[config.mk]
export PLATFORM = ihp-sg13g2
export DESIGN_NAME = ps2_pad_tx
export DESIGN_NICKNAME = d
export VERILOG_FILES = /design/src/rtl/ps2_pad_tx.sv
export SDC_FILE = /design/constraint.sdc
export NUM_CORES = 1
export LEC_CHECK = 0
export ABC_CLOCK_PERIOD_IN_PS = 1740
export BUFFER_PORTS_ARGS = -buffer_cell sg13g2_buf_4
export CAP_MARGIN = 5
export CELL_PAD_IN_SITES_DETAIL_PLACEMENT = 0
export CELL_PAD_IN_SITES_GLOBAL_PLACEMENT = 1
export CORE_ASPECT_RATIO = 1.2
export CORE_MARGIN = 24
export CORE_UTILIZATION = 49
export CTS_CLUSTER_SIZE = 6
export DETAILED_ROUTE_END_ITERATION = 8
export PLACE_DENSITY_LB_ADDON = 0.1
export SLEW_MARGIN = 5
export SYNTH_ARGS = -nofsm -noshare
export SYNTH_HDL_FRONTEND = slang
export SYNTH_SLANG_ARGS = --single-unit
[constraint.sdc]
create_clock -name CLK -period 1.74 [get_ports CLK]
set_input_delay 0.348 -clock CLK [delete_from_list [all_inputs] [get_ports CLK]]
set_output_delay 0.348 -clock CLK [all_outputs]
set_load 0.005 [all_outputs]
[src/rtl/ps2_pad_tx.sv]
// -----------------------------------------------------------------------------
// ps2_pad_tx
//
// Turns a PS/2 keyboard into the Gigatron game-controller serial stream.
// PS/2 scan-set-2 frames are received and decoded into one "held key" byte.
// The byte is either active-low buttons or ASCII. It is parallel-loaded on
// every VSYNC falling edge and shifted out MSB-first, one bit per HSYNC
// falling edge. The Gigatron input register samples each bit on the
// following HSYNC rising edge.
//
// Ports
//   CLK           in   system clock, everything on the rising edge
//   RST_N         in   synchronous active-low reset
//   KBCLK         in   PS/2 clock (async, idle high)
//   KBDTA         in   PS/2 data  (async, idle high)
//   HSYNC         in   Gigatron HSYNC (async), falling edge = shift
//   VSYNC         in   Gigatron VSYNC (async), falling edge = latch
//   SER_DATA      out  serial controller data, MSB first
//   KEY_CODE      out  currently held key byte, 0xFF when idle
//   FRAME_ERR     out  one-cycle pulse on start/parity/stop/timeout error
//   DBG_RX_STATE  out  PS/2 receiver FSM state (0 idle, 1 data, 2 parity, 3 stop)
//
// Internal byte strobe: rx_byte_vld is high for exactly one cycle, and
// rx_shift_q holds the received byte during that cycle. No back-pressure
// exists. The decoder consumes the byte in that same cycle.
// -----------------------------------------------------------------------------
module ps2_pad_tx #(
   parameter int PS2_TIMEOUT = 6250,
   parameter int SYNC_STAGES = 2
) (
   input  logic       CLK,
   input  logic       RST_N,
   input  logic       KBCLK,
   input  logic       KBDTA,
   input  logic       HSYNC,
   input  logic       VSYNC,
   output logic       SER_DATA,
   output logic [7:0] KEY_CODE,
   output logic       FRAME_ERR,
   output logic [1:0] DBG_RX_STATE
);

   localparam logic [1:0] ST_IDLE   = 2'd0;
   localparam logic [1:0] ST_DATA   = 2'd1;
   localparam logic [1:0] ST_PARITY = 2'd2;
   localparam logic [1:0] ST_STOP   = 2'd3;

   localparam int TW = $clog2(PS2_TIMEOUT + 1);
   localparam logic [TW-1:0] TMO_LAST = TW'(PS2_TIMEOUT - 1);

   // ---------------------------------------------------------------------------
   // Input synchronisers. Bit order is {KBCLK, KBDTA, HSYNC, VSYNC}.
   // Every stage resets to 1 because all four lines idle high. This means
   // leaving reset never produces a false falling edge.
   // ---------------------------------------------------------------------------
   logic [3:0] sync_q [SYNC_STAGES];
   logic [3:0] sync_s;
   logic       kbclk_prev_q, hsync_prev_q, vsync_prev_q;

   always_ff @(posedge CLK) begin
      if (!RST_N) begin
         for (int i = 0; i < SYNC_STAGES; i++) sync_q[i] <= 4'hF;
         kbclk_prev_q <= 1'b1;
         hsync_prev_q <= 1'b1;
         vsync_prev_q <= 1'b1;
      end else begin
         sync_q[0] <= {KBCLK, KBDTA, HSYNC, VSYNC};
         for (int i = 1; i < SYNC_STAGES; i++) sync_q[i] <= sync_q[i-1];
         kbclk_prev_q <= sync_s[3];
         hsync_prev_q <= sync_s[1];
         vsync_prev_q <= sync_s[0];
      end
   end

   assign sync_s = sync_q[SYNC_STAGES-1];

   logic kbclk_fall, kbdta_s, hsync_fall, vsync_fall;
   assign kbclk_fall = kbclk_prev_q & ~sync_s[3];
   assign kbdta_s    = sync_s[2];
   assign hsync_fall = hsync_prev_q & ~sync_s[1];
   assign vsync_fall = vsync_prev_q & ~sync_s[0];

   // ---------------------------------------------------------------------------
   // PS/2 receiver
   // ---------------------------------------------------------------------------
   logic [1:0]    rx_state_q, rx_state_d;
   logic [7:0]    rx_shift_q, rx_shift_d;
   logic [2:0]    bitcnt_q, bitcnt_d;
   logic          par_ok_q, par_ok_d;
   logic [TW-1:0] tmo_q, tmo_d;
   logic          rx_byte_vld, rx_err;

   always_comb begin
      rx_state_d  = rx_state_q;
      rx_shift_d  = rx_shift_q;
      bitcnt_d    = bitcnt_q;
      par_ok_d    = par_ok_q;
      tmo_d       = tmo_q;
      rx_byte_vld = 1'b0;
      rx_err      = 1'b0;
      if (kbclk_fall) begin
         tmo_d = '0;
         case (rx_state_q)
            ST_IDLE: begin
               // A 1 while idle is line noise or a glitch. Ignore it silently.
               if (!kbdta_s) begin
                  rx_state_d = ST_DATA;
                  bitcnt_d   = 3'd0;
                  rx_shift_d = 8'h00;
               end
            end
            ST_DATA: begin
               rx_shift_d = {kbdta_s, rx_shift_q[7:1]};
               bitcnt_d   = bitcnt_q + 3'd1;
               if (bitcnt_q == 3'd7) rx_state_d = ST_PARITY;
            end
            ST_PARITY: begin
               // Data plus parity must have odd weight.
               par_ok_d   = ^{rx_shift_q, kbdta_s};
               rx_state_d = ST_STOP;
            end
            default: begin
               if (kbdta_s && par_ok_q) rx_byte_vld = 1'b1;
               else                     rx_err      = 1'b1;
               rx_state_d = ST_IDLE;
            end
         endcase
      end else if (rx_state_q != ST_IDLE) begin
         if (tmo_q == TMO_LAST) begin
            rx_err     = 1'b1;
            rx_state_d = ST_IDLE;
            tmo_d      = '0;
         end else begin
            tmo_d = tmo_q + 1'b1;
         end
      end
   end

   always_ff @(posedge CLK) begin
      if (!RST_N) begin
         rx_state_q <= ST_IDLE;
         rx_shift_q <= 8'h00;
         bitcnt_q   <= 3'd0;
         par_ok_q   <= 1'b0;
         tmo_q      <= '0;
      end else begin
         rx_state_q <= rx_state_d;
         rx_shift_q <= rx_shift_d;
         bitcnt_q   <= bitcnt_d;
         par_ok_q   <= par_ok_d;
         tmo_q      <= tmo_d;
      end
   end

   // ---------------------------------------------------------------------------
   // Scan-code decoder. The result is {hit, value}.
   // ---------------------------------------------------------------------------
   function automatic logic [8:0] key_lookup(input logic ext, input logic [7:0] code);
      logic [8:0] r;
      r = {1'b0, 8'hFF};
      if (ext) begin
         case (code)
            8'h75:   r = {1'b1, 8'hF7};   // up
            8'h72:   r = {1'b1, 8'hFB};   // down
            8'h6B:   r = {1'b1, 8'hFD};   // left
            8'h74:   r = {1'b1, 8'hFE};   // right
            default: r = {1'b0, 8'hFF};
         endcase
      end else begin
         case (code)
            8'h05:   r = {1'b1, 8'h7F};   // F1 -> A
            8'h06:   r = {1'b1, 8'hBF};   // F2 -> B
            8'h04:   r = {1'b1, 8'hDF};   // F3 -> Select
            8'h0C:   r = {1'b1, 8'hEF};   // F4 -> Start
            8'h1C:   r = {1'b1, 8'h61};   // a
            8'h32:   r = {1'b1, 8'h62};
            8'h21:   r = {1'b1, 8'h63};
            8'h23:   r = {1'b1, 8'h64};
            8'h24:   r = {1'b1, 8'h65};
            8'h2B:   r = {1'b1, 8'h66};
            8'h34:   r = {1'b1, 8'h67};
            8'h33:   r = {1'b1, 8'h68};
            8'h43:   r = {1'b1, 8'h69};
            8'h3B:   r = {1'b1, 8'h6A};
            8'h42:   r = {1'b1, 8'h6B};
            8'h4B:   r = {1'b1, 8'h6C};
            8'h3A:   r = {1'b1, 8'h6D};
            8'h31:   r = {1'b1, 8'h6E};
            8'h44:   r = {1'b1, 8'h6F};
            8'h4D:   r = {1'b1, 8'h70};
            8'h15:   r = {1'b1, 8'h71};
            8'h2D:   r = {1'b1, 8'h72};
            8'h1B:   r = {1'b1, 8'h73};
            8'h2C:   r = {1'b1, 8'h74};
            8'h3C:   r = {1'b1, 8'h75};
            8'h2A:   r = {1'b1, 8'h76};
            8'h1D:   r = {1'b1, 8'h77};
            8'h22:   r = {1'b1, 8'h78};
            8'h35:   r = {1'b1, 8'h79};
            8'h1A:   r = {1'b1, 8'h7A};   // z
            8'h45:   r = {1'b1, 8'h30};   // 0
            8'h16:   r = {1'b1, 8'h31};
            8'h1E:   r = {1'b1, 8'h32};
            8'h26:   r = {1'b1, 8'h33};
            8'h25:   r = {1'b1, 8'h34};
            8'h2E:   r = {1'b1, 8'h35};
            8'h36:   r = {1'b1, 8'h36};
            8'h3D:   r = {1'b1, 8'h37};
            8'h3E:   r = {1'b1, 8'h38};
            8'h46:   r = {1'b1, 8'h39};   // 9
            8'h29:   r = {1'b1, 8'h20};   // space
            8'h5A:   r = {1'b1, 8'h0A};   // enter
            8'h66:   r = {1'b1, 8'h7F};   // backspace (same byte as F1 on purpose)
            default: r = {1'b0, 8'hFF};
         endcase
      end
      return r;
   endfunction

   logic       ext_q, brk_q;
   logic [7:0] key_q;
   logic [8:0] lut;

   assign lut = key_lookup(ext_q, rx_shift_q);

   always_ff @(posedge CLK) begin
      if (!RST_N) begin
         key_q <= 8'hFF;
         ext_q <= 1'b0;
         brk_q <= 1'b0;
      end else if (rx_err) begin
         ext_q <= 1'b0;
         brk_q <= 1'b0;
      end else if (rx_byte_vld) begin
         if (rx_shift_q == 8'hE0) begin
            ext_q <= 1'b1;
         end else if (rx_shift_q == 8'hF0) begin
            brk_q <= 1'b1;
         end else begin
            if (lut[8]) begin
               // A release only clears the key if it is the one being held.
               if (!brk_q)               key_q <= lut[7:0];
               else if (key_q == lut[7:0]) key_q <= 8'hFF;
            end
            ext_q <= 1'b0;
            brk_q <= 1'b0;
         end
      end
   end

   // ---------------------------------------------------------------------------
   // Serial transmitter. When latch and shift coincide, the latch wins.
   // Ones are shifted in, so the register drains to all ones after 8 bits.
   // ---------------------------------------------------------------------------
   logic [7:0] sreg_q;
   logic [3:0] shcnt_q;

   always_ff @(posedge CLK) begin
      if (!RST_N) begin
         sreg_q  <= 8'hFF;
         shcnt_q <= 4'd0;
      end else if (vsync_fall) begin
         sreg_q  <= key_q;
         shcnt_q <= 4'd0;
      end else if (hsync_fall) begin
         sreg_q <= {sreg_q[6:0], 1'b1};
         if (shcnt_q != 4'd8) shcnt_q <= shcnt_q + 4'd1;
      end
   end

   assign SER_DATA     = sreg_q[7];
   assign KEY_CODE     = key_q;
   assign DBG_RX_STATE = rx_state_q;

   logic frame_err_q;
   always_ff @(posedge CLK) begin
      if (!RST_N) frame_err_q <= 1'b0;
      else        frame_err_q <= rx_err;
   end
   assign FRAME_ERR = frame_err_q;

endmodule

==> flow_metrics.tcl, run 1 <==
set metrics [dict create \
    antenna_left 0 \
    worst_slew_margin_relative_to_its_limit_pct 87.28 \
    synth_seq_area_share_pct 42.69 \
    netSwitchingPower_mw 0.5366 \
    min_path_type "input pin to flop" \
    route.vias.total 4001 \
    final_layout_size_suffix_gt1_share_pct 11.35 \
    design.core.area_um2 14990 \
    finalSetupViolations 0 \
    root_buffer_cell "buf_4" \
    yosys.area.top_type "dfrbpq_1" \
    final_max_slew_viol_count 0 \
    ys_dominant_reg_cell "dfrbpq_1" \
    cell_internal_pwr_mw 2.709 \
    failed_checks "fanout limit" \
    final_util_pct 59.53 \
    fmax_ghz 0.6131 \
    grt_start_max_net_pins 17 \
    fanout_violations 1 \
    post-route-period-util_pct 93.74 \
    io_pins 18 \
    final_hold_viol_count 0 \
    worst_margin_pin_slew_ns 0.3188 \
    synth_comb_area_leader "simple AND/OR/NAND/NOR gates" \
    switching_share_pct 16.53 \
    final_period_minus_worst_setup_slack_ns 1.631 \
    vias_per_cell 6.053 \
    clock_tree.buffer_depth 2 \
    syn_area_per_cell_um2 14.82 \
    finalHoldWorstSlack_ns 0.1737 \
    htree_num_levels 4 \
    p_comb_share_pct 2.7 \
    ys_types 37 \
    synthMostInstantiatedCell "dfrbpq_1" \
    vias_in_the_first_global_route 3757 \
    number_of_nets_at_the_end_of_the_flow 655 \
    drt-total-wl_mm 14.77 \
    synth-xor-area-share_pct 4.599 \
    cts_buffers 17 \
    outcome "complete, but fails checks" \
    dieArea_um2 29750 \
    routed_wire_length_per_instance_um 22.34 \
    place_inst 613 \
    synth_commonest_cells "dfrbpq_1, nor2_1, o21ai_1" \
    antenna-diode-count 0 \
    leakage_power_summed_over_all_cells_nw 411.8 \
    p_clk_share_pct 36.7 \
    cts_hold_buf 0 \
    postPlaceCellArea_um2 8277 \
    finish.cell_count_without_fillers 661 \
    synth.mux.area_fraction_pct 0.2396 \
    finalWorstSetupSlack_ns 0.1090 \
    globalRouteOverflowTotal 0 \
    synth_simple_gate_area_share_pct 28.67 \
    drt_pass1_iterations 4 \
    dp_worst_setup_slack_ns 0.08526 \
    synth_compound_area_share_pct 15.06 \
    synth_seq_cells 66 \
    clock_latency_ns 0.33 \
    initial_utilization_pct 50.54 \
    crit_fanout 6 \
    clk_pin_slew_worst_paths_ns 0.03 \
    globalRouteTotalUtil_pct 6.962 \
    final_cell_area_um2 8921 \
    synth.top_cell.area_share_pct 42.69 \
    grt_pass1_wl_mm 24.02 \
    synthTopCellsByArea "dfrbpq_1, nor2_1, o21ai_1" \
    synth_cell_area_um2 7575 \
    first_iter_violations 477 \
    synth_cells 511 \
    drv.max_cap_violation_count 0 \
    taps 0 \
    crit_arrival_ns 1.83 \
    timing.clock.skew_ns 0.003948 \
    detailed_place_hpwl_mm 11.35 \
    worstSetupPathType "flop to flop" \
    port_buffers 17 \
    peakVddDrop_uv 6402 \
    startpoint_type "flop" \
    number_of_synthesis_warnings 1 \
    timing.critical_path.to_type "flop" \
    p_seq_share_pct 60.6 \
    routabilityCongestion 0.4800 \
    cts_sinks 66 \
    fp-row-count 35 \
    remaining_drc_errors 0 \
    tritoncts "done" \
    die_width_um 161.5 \
    flow.area_growth_from_synthesis_pct 17.77 \
    critical_path_required_ns 1.94 \
    chipHeight_um 184.2 \
    antenna_violations_before_repair 0 \
    power_density_nw_per_um2 363.9 \
    timing.hold.worst_path_depth 2 \
    worst_r2r_path_depth 10 \
]
## area by class of cell
type	instances	area [um^2]
multi-input combinational	376	3689
sequential	66	3235
clock inverter	14	76.20
fill	864	6066
tie	66	479.0
clock buffer	17	391.9
timing repair buffer	96	905.4
inverter	26	145.2
## power groups by stage
stage	combinational [mW]	sequential [mW]	clock, mW
6_report	0.0865	1.97	1.19
5_1_grt	0.0994	1.97	1.29
4_1_cts	0.0840	1.97	1.22
3_5_place_dp	0.0836	1.99	0
3_3_place_gp	0.0830	1.99	0
2_1_floorplan	0.0613	1.99	0
## kinds of logic (layout without fill, tap and decap cells)
logic type | count (synthesis) | count (layout)
simple gates | 238 | 238
compound gates | 113 | 113
buf+inv | 68 | 153
flops | 66 | 66
xor+xnor | 24 | 24
other cells | 1 | 66
mux | 1 | 1
## stage by stage
step                      TNS [ns]  total power [mW]
after detailed placement         0             2.071
after global placement           0             2.070
after floorplan                  0             2.048
after CTS                        0             3.268
final                            0             3.246
after global routing      -0.03901             3.356
## what timing repair did
action / 4_1_cts / 5_1_grt
endpoints found under the hold margin: 0 / 0
gates resized for setup: 0 / 14
endpoints found under the setup margin: 0 / 20
setup buffers: 0 / 17
## worst max-delay path: stages, from the launching register on
cell and delay [ns]:
dfrbpq_1 0.19, nand2b_1 0.12, buf_4 0.11, nor3_2 0.15, buf_2 0.13, a221oi_1 0.04
buf_2 0.11, nand2b_1 0.16, nor4_1 0.27, a21o_1 0.13, a221oi_1 0.08
## layout by cell type, fill, tap and decap left out, types with 2 or more instances in the layout
master,Yosys,layout
tiehi,1,66
dfrbpq_1,66,65
nor2_1,58,57
buf_1,16,57
o21ai_1,44,44
nand2_1,41,41
inv_1,24,38
nand3_1,30,30
a21oi_1,28,28
a22oi_1,25,25
nand2b_1,23,23
buf_4,13,21
buf_8,6,18
nor3_1,17,17
buf_2,7,17
xnor2_1,15,15
nor2b_1,12,11
xor2_1,9,9
nand3b_1,8,8
nand4_1,8,8
a21o_1,9,8
nor4_1,7,7
a221oi_1,7,7
and2_1,6,6
or3_1,4,4
and3_1,5,4
nor2_2,2,3
nor3_2,3,3
or2_1,3,3
nor4_2,3,3
nand2b_2,2,2
inv_2,2,2
or4_1,2,2
and4_1,2,2
## per-layer routing
layer,GRT usage (%),wire [um]
Metal2,20.05,8127
Metal3,8.987,5561
Metal4,0.1525,1059
Metal5,0,17
## final timing paths
kind	start	end	slack [ns]
min reg2reg	sync_q[0][0]$_SDFF_PN1_	sync_q[0][4]$_SDFF_PN1_	0.27
max	sync_q[0][7]$_SDFF_PN1_	flop	0.11
min	KBCLK	sync_q[0][3]$_SDFF_PN1_	0.17
max reg2reg	sync_q[0][7]$_SDFF_PN1_	flop	0.11
(Power assumes the default switching activity.)
==> run 2: changes to the inputs <==
--- a/config.mk
+++ b/config.mk
@@ -5,7 +5,7 @@
 export SDC_FILE = /design/constraint.sdc
 export NUM_CORES = 1
 export LEC_CHECK = 0
-export ABC_CLOCK_PERIOD_IN_PS = 1740
+export ABC_CLOCK_PERIOD_IN_PS = 1800
 export BUFFER_PORTS_ARGS = -buffer_cell sg13g2_buf_4
 export CAP_MARGIN = 5
 export CELL_PAD_IN_SITES_DETAIL_PLACEMENT = 0
==> constraint.sdc (replaced) <==
create_clock -name CLK -period 1.8 [get_ports CLK]
set_input_delay 0.36 -clock CLK [delete_from_list [all_inputs] [get_ports CLK]]
set_output_delay 0.36 -clock CLK [all_outputs]
set_load 0.005 [all_outputs]
==> flow_metrics.tcl, run 2 (synthesis gave the netlist of run 1 again) <==
set metrics [dict create \
    outcome "complete, but fails checks" \
    failed_checks "fanout limit" \
    clock_tree.buffer_depth 2 \
    grt_start_max_net_pins 17 \
    detailed_place_hpwl_mm 11.48 \
    vias_per_cell 5.997 \
    antenna_violations_before_repair 0 \
    worst_r2r_path_depth 11 \
    postPlaceCellArea_um2 8236 \
    regToRegStartpoint "sync_q[0][6]$_SDFF_PN1_" \
    initial_utilization_pct 50.54 \
    startpoint_type "flop" \
    worstSetupStartpoint "sync_q[0][6]$_SDFF_PN1_" \
    cts_buffers 17 \
    cts_hold_buf 0 \
    layout_common_cells "tiehi, dfrbpq_1, buf_1" \
    finalSetupViolations 0 \
    route.vias.total 3946 \
    taps 0 \
    final_max_slew_viol_count 0 \
    final_hold_viol_count 0 \
    drt_pass1_iterations 5 \
    drt-total-wl_mm 14.77 \
    vias_in_the_first_global_route 3733 \
    footprint_of_the_multi_input_gates_um2 3694 \
    crit_arrival_ns 1.93 \
    io_pins 18 \
    final-seq-area_um2 3235 \
    flow.area_growth_from_synthesis_pct 16.89 \
    crit_fanout 6 \
    die_width_um 161.5 \
    globalRouteOverflowTotal 0 \
    dp_worst_setup_slack_ns 0.03965 \
    worst_setup_slack_for_register_to_register_paths_ns 0.08 \
    clk_pin_slew_worst_paths_ns 0.03 \
    power_density_nw_per_um2 353.3 \
    number_of_nets_at_the_end_of_the_flow 652 \
    critical_path_required_ns 2.01 \
    dieArea_um2 29750 \
    finalWorstSetupSlack_ns 0.08163 \
    antenna-diode-count 0 \
    peakVddDrop_uv 3268 \
    port_buffers 17 \
    fmax_ghz 0.5819 \
    timing.critical_path.to_type "flop" \
    final_cell_area_um2 8854 \
    fanout_violations 1 \
    min_path_type "input pin to flop" \
    timing.clock.skew_ns 0.01298 \
    worstSetupPathType "flop to flop" \
    design.core.area_um2 14990 \
    chipHeight_um 184.2 \
    globalRouteTotalUtil_pct 7.008 \
    leakage_power_summed_over_all_cells_nw 419.2 \
    worst_margin_pin_slew_ns 0.3820 \
    routed_wire_length_per_instance_um 22.45 \
    final_layout_size_suffix_gt1_share_pct 10.18 \
    routabilityCongestion 0.4849 \
    place_inst 611 \
    drv.max_cap_violation_count 0 \
    antenna_left 0 \
    totalNegativeSetupSlack_ns 0 \
    finish.cell_count_without_fillers 658 \
    cts_sinks 66 \
    tritoncts "done" \
    clock_latency_ns 0.34 \
    fp-row-count 35 \
    mostFrequentLayoutCell "tiehi" \
    post-route-period-util_pct 95.47 \
    first_iter_violations 234 \
    worst_slew_margin_relative_to_its_limit_pct 84.76 \
    grt_pass1_wl_mm 23.80 \
    num-fill-cells 833 \
    htree_num_levels 4 \
    remaining_drc_errors 0 \
    final_period_minus_worst_setup_slack_ns 1.718 \
    root_buffer_cell "buf_4" \
]
run 2: cell count changes in the layout (fill, tap and decap cells not counted):
| cell | before | now |
|---|---|---|
| nand2_1 | 41 | 40 |
| nand2b_2 | 2 | 3 |
| buf_8 | 18 | 16 |
| nor2_2 | 3 | 2 |
| buf_1 | 57 | 63 |
| nand2b_1 | 23 | 22 |
| buf_2 | 17 | 11 |
| nand2_2 | 1 | 2 |
| nor2_1 | 57 | 58 |
| buf_4 | 21 | 20 |
run 2: per-layer routing:
layer   wire length [um]  track usage, %
Metal2              8140           19.05
Metal3              5858           9.832
Metal4               732          0.2745
Metal5                42               0
run 2: area by class of cell:
class,instances,share of cell area (%)
Tie cell,66,5.410
Clock buffer,17,4.426
Multi-Input combinational cell,376,41.72
Timing Repair Buffer,93,9.406
Inverter,26,1.639
Sequential cell,66,36.54
Clock inverter,14,0.8607
run 2: power breakdown:
group,internal [mW],switching [mW],total [mW]
clock network,0.692,0.450,1.14
registers,1.90,0.00402,1.90
logic,0.0265,0.0565,0.0831
total,2.62,0.510,3.13
run 2: worst min path at each step:
stage                     cells after the start                    start                 endpoint  slack (ns)
after floorplan                               1  sync_q[0][0]$_SDFF_PN1_  sync_q[0][4]$_SDFF_PN1_        0.25
after global placement                        1  sync_q[0][0]$_SDFF_PN1_  sync_q[0][4]$_SDFF_PN1_        0.26
after detailed placement                      1  sync_q[0][0]$_SDFF_PN1_  sync_q[0][4]$_SDFF_PN1_        0.26
after CTS                                     2                    KBDTA  sync_q[0][2]$_SDFF_PN1_        0.17
after global routing                          2                    KBDTA  sync_q[0][2]$_SDFF_PN1_        0.14
final                                         2                    KBDTA  sync_q[0][2]$_SDFF_PN1_        0.19
run 2: stage by stage:
| stage | utilization (%) | hold slack (ns) | power [mW] |
|---|---|---|---|
| finish | 59.08 | 0.1862 | 3.128 |
| global route | 59.08 | 0.1411 | 3.242 |
| CTS | 58.08 | 0.1671 | 3.155 |
| detailed placement | 54.95 | 0.2570 | 2.001 |
| global placement | 54.95 | 0.2563 | 2.001 |
| floorplan | - | 0.2526 | 1.979 |
run 2: timing repair:
action	in CTS	in global routing
setup buffers	0	16
setup endpoints to repair	0	17
resized for setup	0	10
run 2: worst max-delay path, cell delays in order (launching register included):
cell,delay [ns]
dfrbpq_1,0.20
nor2b_1,0.13
buf_1,0.12
nor3_2,0.06
o21ai_1,0.27
buf_1,0.14
nand3_1,0.16
nand3_1,0.10
nand3_1,0.09
a221oi_1,0.18
buf_1,0.11
nand2_1,0.04
==> run 3: changes to the inputs <==
==> constraint.sdc (replaced) <==
create_clock -name CLK -period 1.8 [get_ports CLK]
set_input_delay 0.09 -clock CLK [delete_from_list [all_inputs] [get_ports CLK]]
set_output_delay 0.09 -clock CLK [all_outputs]
set_load 0.005 [all_outputs]
==> flow_metrics.tcl, run 3 (synthesis gave the netlist of run 1 again) <==
set metrics [dict create \
    min_path_type "input pin to flop" \
    tritoncts "done" \
    vias_per_cell 5.825 \
    critical_path_s_most_frequent_cell "buf_1" \
    die_width_um 161.5 \
    clock_latency_ns 0.33 \
    critical_path_required_ns 1.99 \
    globalRouteOverflowTotal 0 \
    p_total_mw 3.127 \
    flow.area_growth_from_synthesis_pct 17.20 \
    num-fill-cells 847 \
    post-route-period-util_pct 92.91 \
    drt-total-wl_mm 14.44 \
    worst_margin_pin_slew_ns 0.3832 \
    first_iter_violations 359 \
    routabilityCongestion 0.4964 \
    peakVddDrop_uv 7209 \
    number_of_nets_at_the_end_of_the_flow 652 \
    startpoint_type "flop" \
    antenna-diode-count 0 \
    failed_checks "fanout limit" \
    timing.hold.worst_path_depth 3 \
    taps 0 \
    vias_in_the_first_global_route 3694 \
    cpMaxStageDelayCell "or4_1" \
    final_hold_viol_count 0 \
    regToRegStartpoint "sync_q[0][7]$_SDFF_PN1_" \
    fp-row-count 35 \
    remaining_drc_errors 0 \
    outcome "complete, but fails checks" \
    worstSetupPathType "flop to flop" \
    fanout_violations 1 \
    final_util_pct 59.24 \
    detailed_place_hpwl_mm 11.17 \
    port_buffers 17 \
    cts_buffers 17 \
    power_density_nw_per_um2 352.2 \
    design.core.area_um2 14990 \
    chipHeight_um 184.2 \
    totalNegativeSetupSlack_ns 0 \
    fmax_ghz 0.5980 \
    p_comb_share_pct 2.8 \
    cell_internal_pwr_mw 2.622 \
    initial_utilization_pct 50.54 \
    clk_pin_slew_worst_paths_ns 0.03 \
    max_stage_delay_ns 0.20 \
    root_buffer_cell "buf_4" \
    worst_slew_margin_relative_to_its_limit_pct 84.72 \
    leakage_power_summed_over_all_cells_nw 418.7 \
    timing.clock.skew_ns 0.006651 \
    clock_tree.buffer_depth 2 \
    switching_share_pct 16.12 \
    timing.critical_path.cells "nand2b_1 -> buf_1 -> nor2_2 -> buf_1 -> a22oi_1 -> buf_1 -> nor2_1 -> nor3_1 -> or4_1 -> a21oi_1 -> a221oi_1" \
    critical_path.n_buffers_inverters 3 \
    p_clk_share_pct 36.3 \
    timing.critical_path.to_type "flop" \
    final_period_minus_worst_setup_slack_ns 1.672 \
    worst_r2r_path_depth 11 \
    antenna_left 0 \
    cts_sinks 66 \
    routed_wire_length_per_instance_um 21.95 \
    globalRouteTotalUtil_pct 6.905 \
    final_layout_size_suffix_gt1_share_pct 9.422 \
    htree_num_levels 4 \
    crit_fanout 7 \
    final_max_slew_viol_count 0 \
    p_seq_share_pct 60.9 \
    worst_setup_slack_for_register_to_register_paths_ns 0.13 \
    grt_start_max_net_pins 17 \
    finalWorstSetupSlack_ns 0.1277 \
    cpLargestDelayFamily "simple AND/OR/NAND/NOR gates" \
    netSwitchingPower_mw 0.5041 \
    layout_common_cells "dfrbpq_1, tiehi, buf_1" \
    io_pins 18 \
    drt_pass1_iterations 4 \
    finalSetupViolations 0 \
    antenna_violations_before_repair 0 \
    drv.max_cap_violation_count 0 \
    worstSetupStartpoint "sync_q[0][7]$_SDFF_PN1_" \
    dieArea_um2 29750 \
    path_depth 11 \
    route.vias.total 3833 \
    dp_worst_setup_slack_ns 0.005756 \
    grt_pass1_wl_mm 23.53 \
    crit_arrival_ns 1.86 \
]
[run 3: layer usage]
layer | up-vias | track usage [%] | routed length [um]
Metal1 | 2028 | - | -
Metal2 | 1657 | 19.15 | 8037
Metal3 | 148 | 9.433 | 5456
Metal4 | 0 | 0.2135 | 945
Metal5 | - | 0 | 0
[run 3: power groups by stage]
| stage | Combinational, mW | Sequential, mW | Clock, mW |
|---|---|---|---|
| floorplan | 0.0593 | 1.92 | 0 |
| global placement | 0.0792 | 1.92 | 0 |
| detailed placement | 0.0795 | 1.92 | 0 |
| CTS | 0.0859 | 1.90 | 1.17 |
| global route | 0.0998 | 1.90 | 1.23 |
| finish | 0.0879 | 1.90 | 1.14 |
[run 3: area by class of cell]
cell class              instances  area (um^2)  share of cell area [%]
multi-input cells             376         3692                   41.59
flip-flops and latches         66         3233                   36.42
repair buffers                 93        860.0                   9.687
tie cells                      66        479.0                   5.395
clock buffers                  17        391.9                   4.414
inverters                      26        145.2                   1.635
clock inverters                14        76.20                  0.8584
[run 3: worst reg2reg max path, delay by kind of cell (launching register included)]
kind,cells,stage delay (ns)
and+or+nand+nor,5,0.56
DFF,1,0.18
AOI/OAI and AO/OA,3,0.36
buffers and inverters,3,0.41
[run 3: per-stage QoR]
step                hold WS [ns]  instances  cell area [um^2]
floorplan                 0.1868        576              8047
global placement          0.2574        608              8210
detailed placement        0.2581        608              8210
CTS                      0.05252        644              8751
global route             0.05408        658              8878
finish                   0.06395        658              8878
[run 3: how the worst min path moves through the flow]
| stage | startpoint | to |
|---|---|---|
| floorplan | VSYNC | sync_q[0][0]$_SDFF_PN1_ |
| global route | RST_N | rx_shift_q[1]$_SDFFE_PN0P_ |
| global placement | HSYNC | sync_q[0][1]$_SDFF_PN1_ |
| detailed placement | KBDTA | sync_q[0][2]$_SDFF_PN1_ |
| CTS | RST_N | rx_shift_q[1]$_SDFFE_PN0P_ |
| finish | RST_N | rx_shift_q[1]$_SDFFE_PN0P_ |
[run 3: timing repair]
item,4_1_cts,5_1_grt
hold buffers,4,0
gates resized for setup,0,5
pin swaps,1,7
setup endpoints to repair,1,17
setup buffers,1,14
endpoints found under the hold margin,4,0
